File: config.mk
export PLATFORM = ihp-sg13g2
export DESIGN_NAME = psram_bus_bridge
export DESIGN_NICKNAME = d
export VERILOG_FILES = /design/src/rtl/psram_pkg.sv /design/src/rtl/psram_wfifo.sv /design/src/rtl/psram_bus_bridge.sv
export SDC_FILE = /design/constraint.sdc
export NUM_CORES = 1
export LEC_CHECK = 0
export BUFFER_PORTS_ARGS = -buffer_cell sg13g2_buf_4
export CAP_MARGIN = 25
export CORE_UTILIZATION = 44
export DETAILED_ROUTE_END_ITERATION = 8
export PLACE_DENSITY = 0.72
export SLEW_MARGIN = 5
export SYNTH_ARGS = -nofsm -noshare
export SYNTH_HDL_FRONTEND = slang
export SYNTH_HIERARCHICAL = 1
export SYNTH_SLANG_ARGS = --single-unit
File: constraint.sdc
create_clock -name clk100m -period 2 [get_ports clk100m]
set_input_delay 0.3 -clock clk100m [delete_from_list [all_inputs] [get_ports clk100m]]
set_output_delay 0.3 -clock clk100m [all_outputs]
set_load 0.02 [all_outputs]
File: src/rtl/psram_pkg.sv
// Shared types for the PSRAM request bridge: posted-write record and bridge FSM states.
package psram_pkg;

    localparam int unsigned PS_AW = 25;

    typedef struct packed {
        logic [PS_AW-1:0] addr;
        logic [31:0]      data;
        logic [3:0]       be;
    } ps_wr_t;

    localparam int unsigned WR_W = $bits(ps_wr_t);

    typedef enum logic [1:0] {
        IDLE,
        WR_CMD,
        RD_CMD,
        RD_WAIT
    } bridge_state_e;

    // A posted write with no byte lanes enabled carries nothing to store.
    function automatic logic wr_has_bytes(input ps_wr_t w);
        return |w.be;
    endfunction

endpackage

File: src/rtl/psram_wfifo.sv
// Posted-write FIFO: registered full/empty, pointers carry an extra wrap bit.
module psram_wfifo
    import psram_pkg::*;
#(
    parameter int unsigned DEPTH = 4
) (
    input  logic            clk100m,
    input  logic            rst_n,
    input  logic            push,
    input  logic [WR_W-1:0] wdata,
    input  logic            pop,
    output logic [WR_W-1:0] rdata,
    output logic            full,
    output logic            empty
);

    localparam int unsigned AW = $clog2(DEPTH);

    logic [WR_W-1:0] mem [DEPTH];
    logic [AW:0]     wptr_q;
    logic [AW:0]     rptr_q;
    logic            do_push;
    logic            do_pop;

    assign do_push = push && !full;
    assign do_pop  = pop && !empty;

    // Same slot index with opposite wrap bits means the writer lapped the reader.
    assign full  = (wptr_q[AW-1:0] == rptr_q[AW-1:0]) && (wptr_q[AW] != rptr_q[AW]);
    assign empty = (wptr_q == rptr_q);
    assign rdata = mem[rptr_q[AW-1:0]];

    always_ff @(posedge clk100m or negedge rst_n) begin
        if (!rst_n) begin
            wptr_q <= '0;
            rptr_q <= '0;
        end else begin
            if (do_push) begin
                wptr_q <= wptr_q + 1'b1;
            end
            if (do_pop) begin
                rptr_q <= rptr_q + 1'b1;
            end
        end
    end

    always_ff @(posedge clk100m) begin
        if (do_push) begin
            mem[wptr_q[AW-1:0]] <= wdata;
        end
    end

endmodule

File: src/rtl/psram_bus_bridge.sv
// Request-bus to ps_* command bridge: posted writes through a FIFO, one blocking read,
// and an idle-driven refresh hint.
module psram_bus_bridge
    import psram_pkg::*;
#(
    parameter int unsigned WFIFO_DEPTH  = 4,
    parameter int unsigned REFRESH_IDLE = 8
) (
    input  logic        clk100m,
    input  logic        rst_n,
    input  logic        bus_valid,
    output logic        bus_ready,
    input  logic        bus_we,
    input  logic [24:0] bus_addr,
    input  logic [31:0] bus_wdata,
    input  logic [3:0]  bus_wbe,
    output logic        bus_rvalid,
    output logic [31:0] bus_rdata,
    output logic [24:0] ps_addr,
    output logic        ps_re,
    output logic        ps_we,
    output logic [31:0] ps_wdata,
    output logic [3:0]  ps_wbe,
    output logic        ps_refresh,
    input  logic        ps_cmdready,
    input  logic [31:0] ps_rdata,
    input  logic        ps_rdready
);

    localparam logic [7:0] IDLE_MAX = 8'(REFRESH_IDLE);

    bridge_state_e state_q, state_d;

    logic [24:0] ps_addr_q, ps_addr_d;
    logic [31:0] ps_wdata_q, ps_wdata_d;
    logic [3:0]  ps_wbe_q, ps_wbe_d;
    logic        ps_we_q, ps_we_d;
    logic        ps_re_q, ps_re_d;
    logic        rd_pend_q, rd_pend_d;
    logic [24:0] rd_addr_q, rd_addr_d;
    logic [31:0] bus_rdata_q, bus_rdata_d;
    logic        bus_rvalid_q, bus_rvalid_d;
    logic [7:0]  idle_cnt_q, idle_cnt_d;
    logic        refresh_q, refresh_d;

    logic            wf_full;
    logic            wf_empty;
    logic            wf_push;
    logic            wf_pop;
    logic [WR_W-1:0] wf_in_raw;
    logic [WR_W-1:0] wf_head_raw;
    ps_wr_t          wf_in;
    ps_wr_t          wf_head;
    logic            bus_accept;
    logic            idle_cond;

    // A pending read blocks all new requests so reads never overtake queued writes.
    assign bus_ready  = bus_we ? (!wf_full && !rd_pend_q) : !rd_pend_q;
    assign bus_accept = bus_valid && bus_ready;
    assign wf_push    = bus_accept && bus_we;

    assign wf_in       = '{addr: bus_addr, data: bus_wdata, be: bus_wbe};
    assign wf_in_raw   = wf_in;
    assign wf_head     = ps_wr_t'(wf_head_raw);

    psram_wfifo #(
        .DEPTH (WFIFO_DEPTH)
    ) u_wfifo (
        .clk100m (clk100m),
        .rst_n   (rst_n),
        .push    (wf_push),
        .wdata   (wf_in_raw),
        .pop     (wf_pop),
        .rdata   (wf_head_raw),
        .full    (wf_full),
        .empty   (wf_empty)
    );

    always_comb begin
        state_d      = state_q;
        ps_addr_d    = ps_addr_q;
        ps_wdata_d   = ps_wdata_q;
        ps_wbe_d     = ps_wbe_q;
        ps_we_d      = ps_we_q;
        ps_re_d      = ps_re_q;
        rd_pend_d    = rd_pend_q;
        rd_addr_d    = rd_addr_q;
        bus_rdata_d  = bus_rdata_q;
        bus_rvalid_d = 1'b0;
        wf_pop       = 1'b0;

        if (bus_accept && !bus_we) begin
            rd_pend_d = 1'b1;
            rd_addr_d = bus_addr;
        end

        unique case (state_q)
            IDLE: begin
                if (!wf_empty) begin
                    wf_pop = 1'b1;
                    if (wr_has_bytes(wf_head)) begin
                        ps_addr_d  = wf_head.addr;
                        ps_wdata_d = wf_head.data;
                        ps_wbe_d   = wf_head.be;
                        ps_we_d    = 1'b1;
                        state_d    = WR_CMD;
                    end
                end else if (rd_pend_q) begin
                    ps_addr_d = rd_addr_q;
                    ps_re_d   = 1'b1;
                    state_d   = RD_CMD;
                end
            end
            WR_CMD: begin
                if (ps_cmdready) begin
                    ps_we_d = 1'b0;
                    state_d = IDLE;
                end
            end
            RD_CMD: begin
                if (ps_cmdready) begin
                    ps_re_d = 1'b0;
                    state_d = RD_WAIT;
                end
            end
            RD_WAIT: begin
                if (ps_rdready) begin
                    bus_rdata_d  = ps_rdata;
                    bus_rvalid_d = 1'b1;
                    rd_pend_d    = 1'b0;
                    state_d      = IDLE;
                end
            end
            default: begin
                state_d = IDLE;
            end
        endcase
    end

    // Refresh hint: saturating count of fully quiet cycles.
    always_comb begin
        idle_cond = (state_q == IDLE) && wf_empty && !rd_pend_q && !bus_valid;
        if (!idle_cond) begin
            idle_cnt_d = '0;
        end else if (idle_cnt_q == IDLE_MAX) begin
            idle_cnt_d = idle_cnt_q;
        end else begin
            idle_cnt_d = idle_cnt_q + 8'd1;
        end
        refresh_d = (idle_cnt_d == IDLE_MAX);
    end

    always_ff @(posedge clk100m or negedge rst_n) begin
        if (!rst_n) begin
            state_q      <= IDLE;
            ps_addr_q    <= '0;
            ps_wdata_q   <= '0;
            ps_wbe_q     <= '0;
            ps_we_q      <= 1'b0;
            ps_re_q      <= 1'b0;
            rd_pend_q    <= 1'b0;
            rd_addr_q    <= '0;
            bus_rdata_q  <= '0;
            bus_rvalid_q <= 1'b0;
            idle_cnt_q   <= '0;
            refresh_q    <= 1'b0;
        end else begin
            state_q      <= state_d;
            ps_addr_q    <= ps_addr_d;
            ps_wdata_q   <= ps_wdata_d;
            ps_wbe_q     <= ps_wbe_d;
            ps_we_q      <= ps_we_d;
            ps_re_q      <= ps_re_d;
            rd_pend_q    <= rd_pend_d;
            rd_addr_q    <= rd_addr_d;
            bus_rdata_q  <= bus_rdata_d;
            bus_rvalid_q <= bus_rvalid_d;
            idle_cnt_q   <= idle_cnt_d;
            refresh_q    <= refresh_d;
        end
    end

    assign ps_addr    = ps_addr_q;
    assign ps_wdata   = ps_wdata_q;
    assign ps_wbe     = ps_wbe_q;
    assign ps_we      = ps_we_q;
    assign ps_re      = ps_re_q;
    assign ps_refresh = refresh_q;
    assign bus_rdata  = bus_rdata_q;
    assign bus_rvalid = bus_rvalid_q;

endmodule
======== Word level (Yosys, flattened, before mapping) ========
Memory sizes are Yosys's and may differ from the RTL's.
Cells that the tools add are included.
storage, ports and cells
  flip-flop bits (word level) ............. 139
  RAM bits ................................ 244
  output and inout bits ................... 98
  memories kept ........................... 1
operators by class
  add/sub/neg operators ................... 3
  equality and inequality tests ........... 18
  multiplexer cells ....................... 29
  bitwise gates (word level) .............. 1
  reductions and logical operators ........ 26
memory list
  memory       depth  width  rd ports  clocked after memory_dff  write ports  line               RTL
  u_wfifo.mem  4      61     1         0                         1            psram_wfifo.sv:19  logic [WR_W-1:0] mem [DEPTH];
operators with widths
  operator             number
  $mux 25              3
  $eq 8x4->1 const B   2
  $mux 8               2
  $mux 1               15
  $ne 2x2->1 const B   7
  $mux 2               6
  $logic_and 1x1->1    10
  $add 8x1->8 const B  1
  $pmux 2 s4           1
  $reduce_and 4->1     2
  $add 3x1->3 const B  2
  $reduce_and 3->1     2
  $reduce_bool 2->1    3
  $logic_not 1->1      5
  $reduce_and 5->1     1
  $eq 2x2->1 const B   2
  $pmux 1 s2           2
  $reduce_or 4->1      1
  $eq 3x3->1           1
  $ne 3x2->1 const B   1
  $ne 3x3->1 const B   1
  $eq 2x1->1 const B   1
  $eq 2x2->1           1
  $logic_not 2->1      1
  4 further kinds      4

======== Logic depth before layout (Yosys ltp) ========
Gate-level depths: netlist of the first run.
  depth after elaboration ................. 10
  depth in mapped cells ................... 13

======== By module ========
The synthesis of the first run kept the hierarchy.
by module, submodules not included
  module            instances  cells an instance  area each (um2)
  psram_wfifo       1          632                20379.3
  psram_bus_bridge  1          359                9973.6

======== Least setup slack after synthesis of the first run ========
No wires, ideal clock.
  path type ............................... flip-flop to flip-flop
  from .................................... register u_wfifo.rptr_q[0]
  to ...................................... register ps_addr_q[10], in the netlist ps_addr[10]
  setup time .............................. 0.122 ns
  data arrival time ....................... 1.652 ns
  required time ........................... 1.878 ns
  slack ................................... 0.226 ns
  cell stages (with the launch flop) ...... 10
  clock period less this slack ............ 1.774 ns
  cells stage by stage .................... dfrbpq_1 buf_2 buf_2 buf_2 mux4_1 or4_2 nor2_2 nor4_2 buf_8 mux2_1
RTL lines
  item                      line                     RTL
  start: declaration        psram_wfifo.sv:21        logic [AW:0] rptr_q;
  start signal: assignment  psram_wfifo.sv:42        rptr_q <= rptr_q + 1'b1;
  end signal: assignment    psram_bus_bridge.sv:169  ps_addr_q <= ps_addr_d;
  end: declaration          psram_bus_bridge.sv:34   logic [24:0] ps_addr_q, ps_addr_d;

==> results of run 1 <==
-- stage by stage --
stage	cells	utilization	area [µm²]
6_report	1555	0.544	37200
5_1_grt	1555	0.544	37200
4_1_cts	1550	0.543	37100
3_5_place_dp	1492	0.508	34700
3_3_place_gp	1492	0.508	34700
2_1_floorplan	1234	-	32100
-- routing by layer --
metal,routed length [µm],track usage
Metal3,24600,0.132
Metal5,0,0
Metal4,298,0.000868
Metal2,26100,0.171
-- kinds of logic after synthesis --
logic type,Yosys count
muxes,446
AOI/OAI and AO/OA,15
buffers and inverters,77
xor gates and xnor gates,14
other,1
and+or+nand+nor,55
DFF,383
-- sequential cells by signal (all words and copies together) (netlist names) --
signal,count
ps_wbe,4
ps_refresh,1
ps_re,1
bus_rvalid,1
u_wfifo/rptr_q,3
ps_we,1
u_wfifo/mem,244
rd_addr_q,25
rd_pend_q,1
idle_cnt_q,8
state_q,2
u_wfifo/wptr_q,3
ps_addr,25
bus_rdata,32
ps_wdata,32
-- repair_timing --
action,in CTS,in global routing
gates resized for setup,0,5
setup endpoints to repair,0,147
setup buffers,0,5
-- final cells by class --
| class | instances | area [µm²] |
|---|---|---|
| Timing Repair Buffer | 326 | 3940 |
| Multi-Input combinational cell | 530 | 10200 |
| Tie cell | 244 | 1770 |
| Fill cell | 3405 | 31200 |
| Clock buffer | 57 | 2390 |
| Clock inverter | 1 | 5.44 |
| Sequential cell | 383 | 18800 |
| Inverter | 14 | 76.2 |
-- worst paths after layout --
check                           slack [ns]                end  cells after the start
worst max-delay path                  0.19        ps_addr[22]                      6
worst min-delay path                  0.13              ps_we                      2
worst max register to register        0.19        ps_addr[22]                      6
worst min register to register        0.29  u_wfifo/rptr_q[2]                      1
max in group asynchronous             1.19       ps_wdata[31]                      4
min in group asynchronous             0.19         ps_refresh                      1
-- layout by cell type (no fill, tap or decap), types with 10 or more instances in the layout --
| cell | n |
|---|---|
| tiehi | 244 |
| buf_2 | 27 |
| buf_1 | 91 |
| xnor2_1 | 10 |
| mux4_1 | 61 |
| dfrbpq_1 | 381 |
| mux2_1 | 380 |
| inv_1 | 15 |
| buf_16 | 48 |
| nand2_1 | 10 |
| buf_4 | 206 |
| buf_8 | 11 |
-- power by group through the flow --
stage | clock network, W | logic, W | registers, W
2_1_floorplan | 0 | 0.00619 | 0.0168
3_3_place_gp | 0 | 0.00854 | 0.0168
3_5_place_dp | 0 | 0.00867 | 0.0169
4_1_cts | 0.00600 | 0.00871 | 0.0168
5_1_grt | 0.00629 | 0.00928 | 0.0171
6_report | 0.00592 | 0.00864 | 0.0167
-- critical path, cell delays in order (launching register included) --
cell	delay, ns
dfrbpq_2	0.26
buf_1	0.13
buf_1	0.35
buf_1	0.39
mux4_1	0.31
mux2_1	0.12
mux2_2	0.13
==> results.yml, run 1 <==
timing:
  finalSetupTns_ns: 0
  rsz0062_at_grt: "false"
  worstMarginPinSlew_ns: 0.454
  hold_viol_final: 0
  hold_ws_ns: 0.128
  relSlewSlack: 0.819
  worst_slack_ns: 0.191
  fin_crit_sh: 0.904
  max_freq_mhz: 553
  drv_fanout: 0
  setup_viol: 0
  period_minus_slack_ns: 1.81
  slew_viol_final: 0
  skew_ns: 0.0179
synthesis:
  synth_common_cells: "dfrbpq_1 (383), mux2_1 (380), mux4_1 (61)"
  synth.avg_cell_area_um2: 30.6
  synth_mux_area_frac: 0.307
  synth_compound_area_frac: 0.00502
  synth.most_common_cell: "dfrbpq_1"
  yosysWarnings: 4
  synth_xor_area_frac: 0.00669
  synth_ff_type: "dfrbpq_1"
  ys_seq_area_frac: 0.618
  netlist_top_cells_area: "dfrbpq_1 (62%), mux2_1 (23%), mux4_1 (7.7%), buf_16 (1.9%), buf_8 (1.3%)"
  netlist_area_um2: 30400
  syn_inst: 991
  synth_comb_area_leader: "multiplexers"
  yosysTopAreaCell: "dfrbpq_1"
  synth_top_area_frac: 0.618
  yosysUniqueCellTypes: 36
  ys_ff_latch: 383
  synthSimpleGateAreaFrac: 0.0178
cells_and_area:
  diodes: 0
  layout-drive-gt1-share: 0.197
  nets: 1655
  syn2layout_area_growth_pct: 22.5
floorplan:
  ios: 197
  fp-row-count: 69
  coreArea_um2: 68400
  die_h_um: 298
  start_util: 0.444
  die_w_um: 298
  tap_cells: 0
  die_area_um2: 88600
pwr:
  peakVddDrop_v: 0.00920
  power_frac_seq: 0.535
  netSwitchingFraction: 0.209
  pwr-share-clk: 0.189
  powerDensity_nw_per_um2: 842
  power.net_switching_w: 0.00655
  comb_power_share: 0.276
  p_leak_nw: 2250
  p_int_w: 0.0247
  totalPowerFinal_w: 0.0313
placement:
  dp_hpwl_um: 38700
  pre_cts_ws_ns: 0.0267
  gp_congestion: 0.498
  port_buffers: 196
route:
  firstDrtPassIters: 4
  num_vias: 9041
  drt-total-wl_um: 50900
  vias_per_cell: 5.81
  drc_errors: 0
  wire_per_inst_um: 32.7
  dr.first_iter.drc_count: 280
  antenna_left: 0
clock_tree:
  insertion_delay_ns: 0.33
  h-tree-depth: 3
  cts_buffer_depth: 3
  cts-root-buf: "buf_8"
  cts_tree: "done"
  clk_pin_slew_ns: 0.03
  cts_buffers: 57
  numClockSinks: 383
  cts_hold_buf: 0
critical_path:
  critPathCaptureType: "register"
  reg2reg_from: "u_wfifo/rptr_q[0]"
  cp.required_ns: 2.21
  cp_max_fo: 8
  startpoint_type: "register"
  cp-startpoint: "u_wfifo/rptr_q[0]"
  critPathKind: "register to register"
  arrival_ns: 2.02
worst_hold_path:
  hold_path.startpoint: "ps_cmdready"
  hold_path_class: "input pin to register"
grt:
  grt_max_degree: 9
  grtUsageTotal: 0.0751
  antenna_found_initial: 0
  grt_overflow_total: 0
  grt_pass1_vias: 10416
  grt_pass1_wl_um: 78000
status:
  status: "finished clean"
flow_run:
  maxCapViolCount: 0
Note: power is estimated with default switching activity, not from simulation.
==> run 2: changes to the inputs <==
PLACE_DENSITY = 0.67   (was 0.72)
==> results.yml, run 2 (synthesis results as in run 1) <==
status:
  status: "finished clean"
clock_tree:
  cts_buffer_depth: 3
  cts-resized-gates: 0
  cts_hold_buf: 0
  h-tree-depth: 3
  clk_pin_slew_ns: 0.03
  insertion_delay_ns: 0.33
  numClockSinks: 383
  cts-root-buf: "buf_8"
  cts_tree: "done"
  cts_buffers: 57
  postCtsSetupRepairBufs: 0
grt:
  grt_overflow_total: 0
  grt_pass1_vias: 10507
  grt.metal3_usage: 0.132
  antenna_found_initial: 0
  top_usage_layer: "Metal2"
  grt_max_degree: 9
  grtUsageTotal: 0.0754
  grt_pass1_wl_um: 77800
  grt_util_metal4: 0.0000964
  use_metal2: 0.172
worst_hold_path:
  hold_path_class: "input pin to register"
cells_and_area:
  layout_common_cells: "dfrbpq_1 (383), mux2_1 (380), tiehi (244)"
  largest_reg_flops: 244
  syn2layout_area_growth_pct: 22.6
  diodes: 0
  layout-drive-gt1-share: 0.200
  nets: 1650
  final_area_um2: 37200
  final_common_cell: "dfrbpq_1"
floorplan:
  fp-row-count: 69
  die_h_um: 298
  die_w_um: 298
  ios: 197
  die_area_um2: 88600
  coreArea_um2: 68400
  start_util: 0.444
  tap_cells: 0
timing:
  fin_crit_sh: 0.912
  setup_viol: 0
  drv_fanout: 0
  relSlewSlack: 0.801
  worst_slack_ns: 0.176
  finalSetupTns_ns: 0
  worstMarginPinSlew_ns: 0.500
  slew_viol_final: 0
  skew_ns: 0.00929
  max_freq_mhz: 548
  period_minus_slack_ns: 1.82
  rsz0062_at_grt: "false"
  hold_viol_final: 0
placement:
  place_area_um2: 34800
  gp_congestion: 0.492
  dp_hpwl_um: 38700
  pre_cts_ws_ns: 0.0649
  port_buffers: 196
route:
  wire_per_inst_um: 32.8
  drc_errors: 0
  vias_per_cell: 5.82
  antenna_left: 0
  num_vias: 9026
  firstDrtPassIters: 4
  drt-total-wl_um: 50900
  dr.first_iter.drc_count: 271
pwr:
  totalPowerFinal_w: 0.0313
  p_leak_nw: 2250
  powerDensity_nw_per_um2: 840
  peakVddDrop_v: 0.0117
critical_path:
  critPathCaptureType: "register"
  arrival_ns: 2.03
  cpMostUsedCell: "buf_1"
  critPathKind: "register to register"
  reg2reg_slack_ns: 0.18
  cp_max_fo: 8
  crit_path_top_delay_cell: "buf_1"
  path_cells: "buf_2, xnor2_1, nand3_1, inv_1, buf_1, buf_1, buf_1, mux2_1, mux2_1"
  startpoint_type: "register"
  cp.required_ns: 2.20
  cpPeakStageDelay_ns: 0.23
flow_run:
  maxCapViolCount: 0
## run 2: changes by cell type in the layout (fill, tap and decap cells not counted)
cell	previous run	this run
nor2_2	3	2
and2_2	0	1
nor2_1	9	10
dfrbpq_2	2	0
buf_2	27	28
and2_1	2	1
buf_1	91	81
buf_8	11	18
buf_4	206	203
dfrbpq_1	381	383
## run 2: metal layers
layer	vias to the layer above	wire (µm)	share of wire
Metal5	-	0	0
Metal4	0	61	0.0012
Metal3	20	24600	0.48
Metal2	4112	26200	0.52
Metal1	4894	-	-
## run 2: final cells by class
cell class,instances,area [µm²]
clock buffer,57,2390
clock inverter,1,5.44
fill,3419,31100
inverter,14,76.2
multi-input combinational,530,10200
sequential,383,18800
tie,244,1770
timing repair buffer,321,4000
## run 2: stage by stage
step | instances | hold WS, ns | utilization
global placement | 1492 | 0.277 | 0.509
detailed placement | 1492 | 0.277 | 0.509
global route | 1550 | 0.0832 | 0.545
finish | 1550 | 0.128 | 0.545
CTS | 1550 | 0.0898 | 0.544
floorplan | 1234 | 0.264 | -
## run 2: path summary, 6_finish.rpt
| path | start | end | cells after the start |
|---|---|---|---|
| setup / recovery | u_wfifo/rptr_q[0] | ps_addr[2] | 9 |
| hold / removal | ps_cmdready | ps_we | 2 |
| setup reg to reg | u_wfifo/rptr_q[0] | ps_addr[2] | 9 |
| hold reg to reg | u_wfifo/wptr_q[2] | u_wfifo/wptr_q[2] | 1 |
| max in group asynchronous | rst_n | ps_wdata[22] | 3 |
| min in group asynchronous | rst_n | ps_refresh | 1 |
## run 2: power by group
part / internal, W / switching, W
sequential: 0.0154 / 0.00126
combinational: 0.00550 / 0.00314
clock: 0.00380 / 0.00213
## run 2: critical path, delay by kind of cell, from the launching register on
kind / cells / cell delay [ns]
xor+xnor: 1 / 0.14
buf+inv: 5 / 0.94
flops: 1 / 0.18
mux: 2 / 0.33
simple gates: 1 / 0.12
==> run 3: changes to the inputs <==
CORE_UTILIZATION = 30   (was 44)
PLACE_DENSITY = default   (was 0.67)
==> results.yml, run 3 (synthesis results as in run 1) <==
timing:
  finalSetupTns_ns: 0
  period_minus_slack_ns: 1.85
  rsz0062_at_grt: "false"
  slew_viol_final: 0
  max_freq_mhz: 540
  setup_viol: 0
  relSlewSlack: 0.817
  skew_ns: 0.00515
  drv_fanout: 0
  fin_crit_sh: 0.926
  worstMarginPinSlew_ns: 0.459
  hold_viol_final: 0
critical_path:
  cp_max_fo: 8
  reg2reg_slack_ns: 0.15
  critPathCaptureType: "register"
  critPathKind: "register to register"
  startpoint_type: "register"
  arrival_ns: 2.01
  cp.required_ns: 2.16
clock_tree:
  cts-root-buf: "buf_16"
  insertion_delay_ns: 0.28
  cts_buffers: 57
  cts_tree: "done"
  postCtsSetupRepairBufs: 0
  cts-resized-gates: 0
  clk_pin_slew_ns: 0.02
  numClockSinks: 383
  cts_hold_buf: 0
  h-tree-depth: 3
  cts_buffer_depth: 3
route:
  wire_per_inst_um: 35.5
  vias_per_cell: 5.92
  firstDrtPassIters: 4
  wl_metal4_um: 176
  drt-total-wl_um: 54900
  dr.first_iter.drc_count: 246
  antenna_left: 0
  num_vias: 9159
  drc_errors: 0
  wl_metal3_um: 30000
  drt-metal2-wl_um: 24700
floorplan:
  fp-row-count: 83
  die_h_um: 353
  ios: 197
  tap_cells: 0
  coreArea_um2: 99700
  start_util: 0.304
  die_area_um2: 125000
  die_w_um: 353
grt:
  grt_max_degree: 9
  grt_pass1_vias: 10612
  grtUsageTotal: 0.0575
  grt_overflow_total: 0
  grt_pass1_wl_um: 82400
  antenna_found_initial: 0
worst_hold_path:
  hold_path_class: "input pin to register"
placement:
  gp_congestion: 0.545
  dp_hpwl_um: 42000
  port_buffers: 196
flow_run:
  maxCapViolCount: 0
cells_and_area:
  layout-drive-gt1-share: 0.195
  final_core_util: 0.375
  diodes: 0
  largest_reg_flops: 244
  layout_common_cells: "dfrbpq_1 (383), mux2_1 (380), tiehi (244)"
  syn2layout_area_growth_pct: 23.0
  nets: 1646
  final_common_cell: "dfrbpq_1"
pwr:
  peakVddDrop_v: 0.0125
  powerDensity_nw_per_um2: 853
  p_leak_nw: 4200
status:
  status: "finished clean"
-- run 3: cell count changes in the layout (fill, tap and decap cells not counted), sizes merged --
cell | previous run | this run
buf | 378 | 374
-- run 3: worst paths after layout --
kind                                   start                 to  cells past startpoint
min reg2reg                u_wfifo/wptr_q[2]  u_wfifo/wptr_q[2]                      1
max in group asynchronous              rst_n              ps_we                      4
max reg2reg                u_wfifo/rptr_q[0]       ps_wdata[27]                      6
max                        u_wfifo/rptr_q[0]       ps_wdata[27]                      6
min in group asynchronous              rst_n        ps_addr[19]                      2
min                              ps_cmdready              ps_we                      2
-- run 3: layout make-up --
| type | instances | area (µm²) |
|---|---|---|
| Fill cell | 5838 | 62400 |
| Sequential cell | 383 | 18800 |
| Multi-Input combinational cell | 530 | 10200 |
| Timing Repair Buffer | 317 | 3920 |
| Clock buffer | 57 | 2590 |
| Tie cell | 244 | 1770 |
| Inverter | 14 | 76.2 |
| Clock inverter | 1 | 5.44 |
-- run 3: worst max-delay path, cell delays in order, from the launching register on --
cell      delay [ns]
dfrbpq_1        0.20
buf_2           0.16
buf_1           0.28
buf_2           0.26
buf_1           0.38
mux4_1          0.33
mux2_1          0.11
-- run 3: stage by stage --
stage	worst slack (ns)	hold slack (ns)	instances	total power, W	instance area, µm²
floorplan	0.226	0.264	1234	0.0230	32100
finish	0.148	0.181	1546	0.0318	37300
global placement	0.126	0.277	1488	0.0255	34700
detailed placement	0.112	0.287	1488	0.0257	34700
CTS	0.113	0.137	1546	0.0321	37300
global route	0.0161	0.137	1546	0.0332	37300
-- run 3: power by group --
part,switching [W],total (W),internal (W)
logic,0.00328,0.00878,0.00550
registers,0.00128,0.0167,0.0154
clock network,0.00221,0.00636,0.00415
total,0.00677,0.0318,0.0251
-- run 3: metal layers --
metal | GRT usage | share of wire | vias up
Metal5 | 0 | 0.00013 | -
Metal4 | 0 | 0.0032 | 2
Metal3 | 0.114 | 0.55 | 29
Metal2 | 0.115 | 0.45 | 4245
Metal1 | - | - | 4883
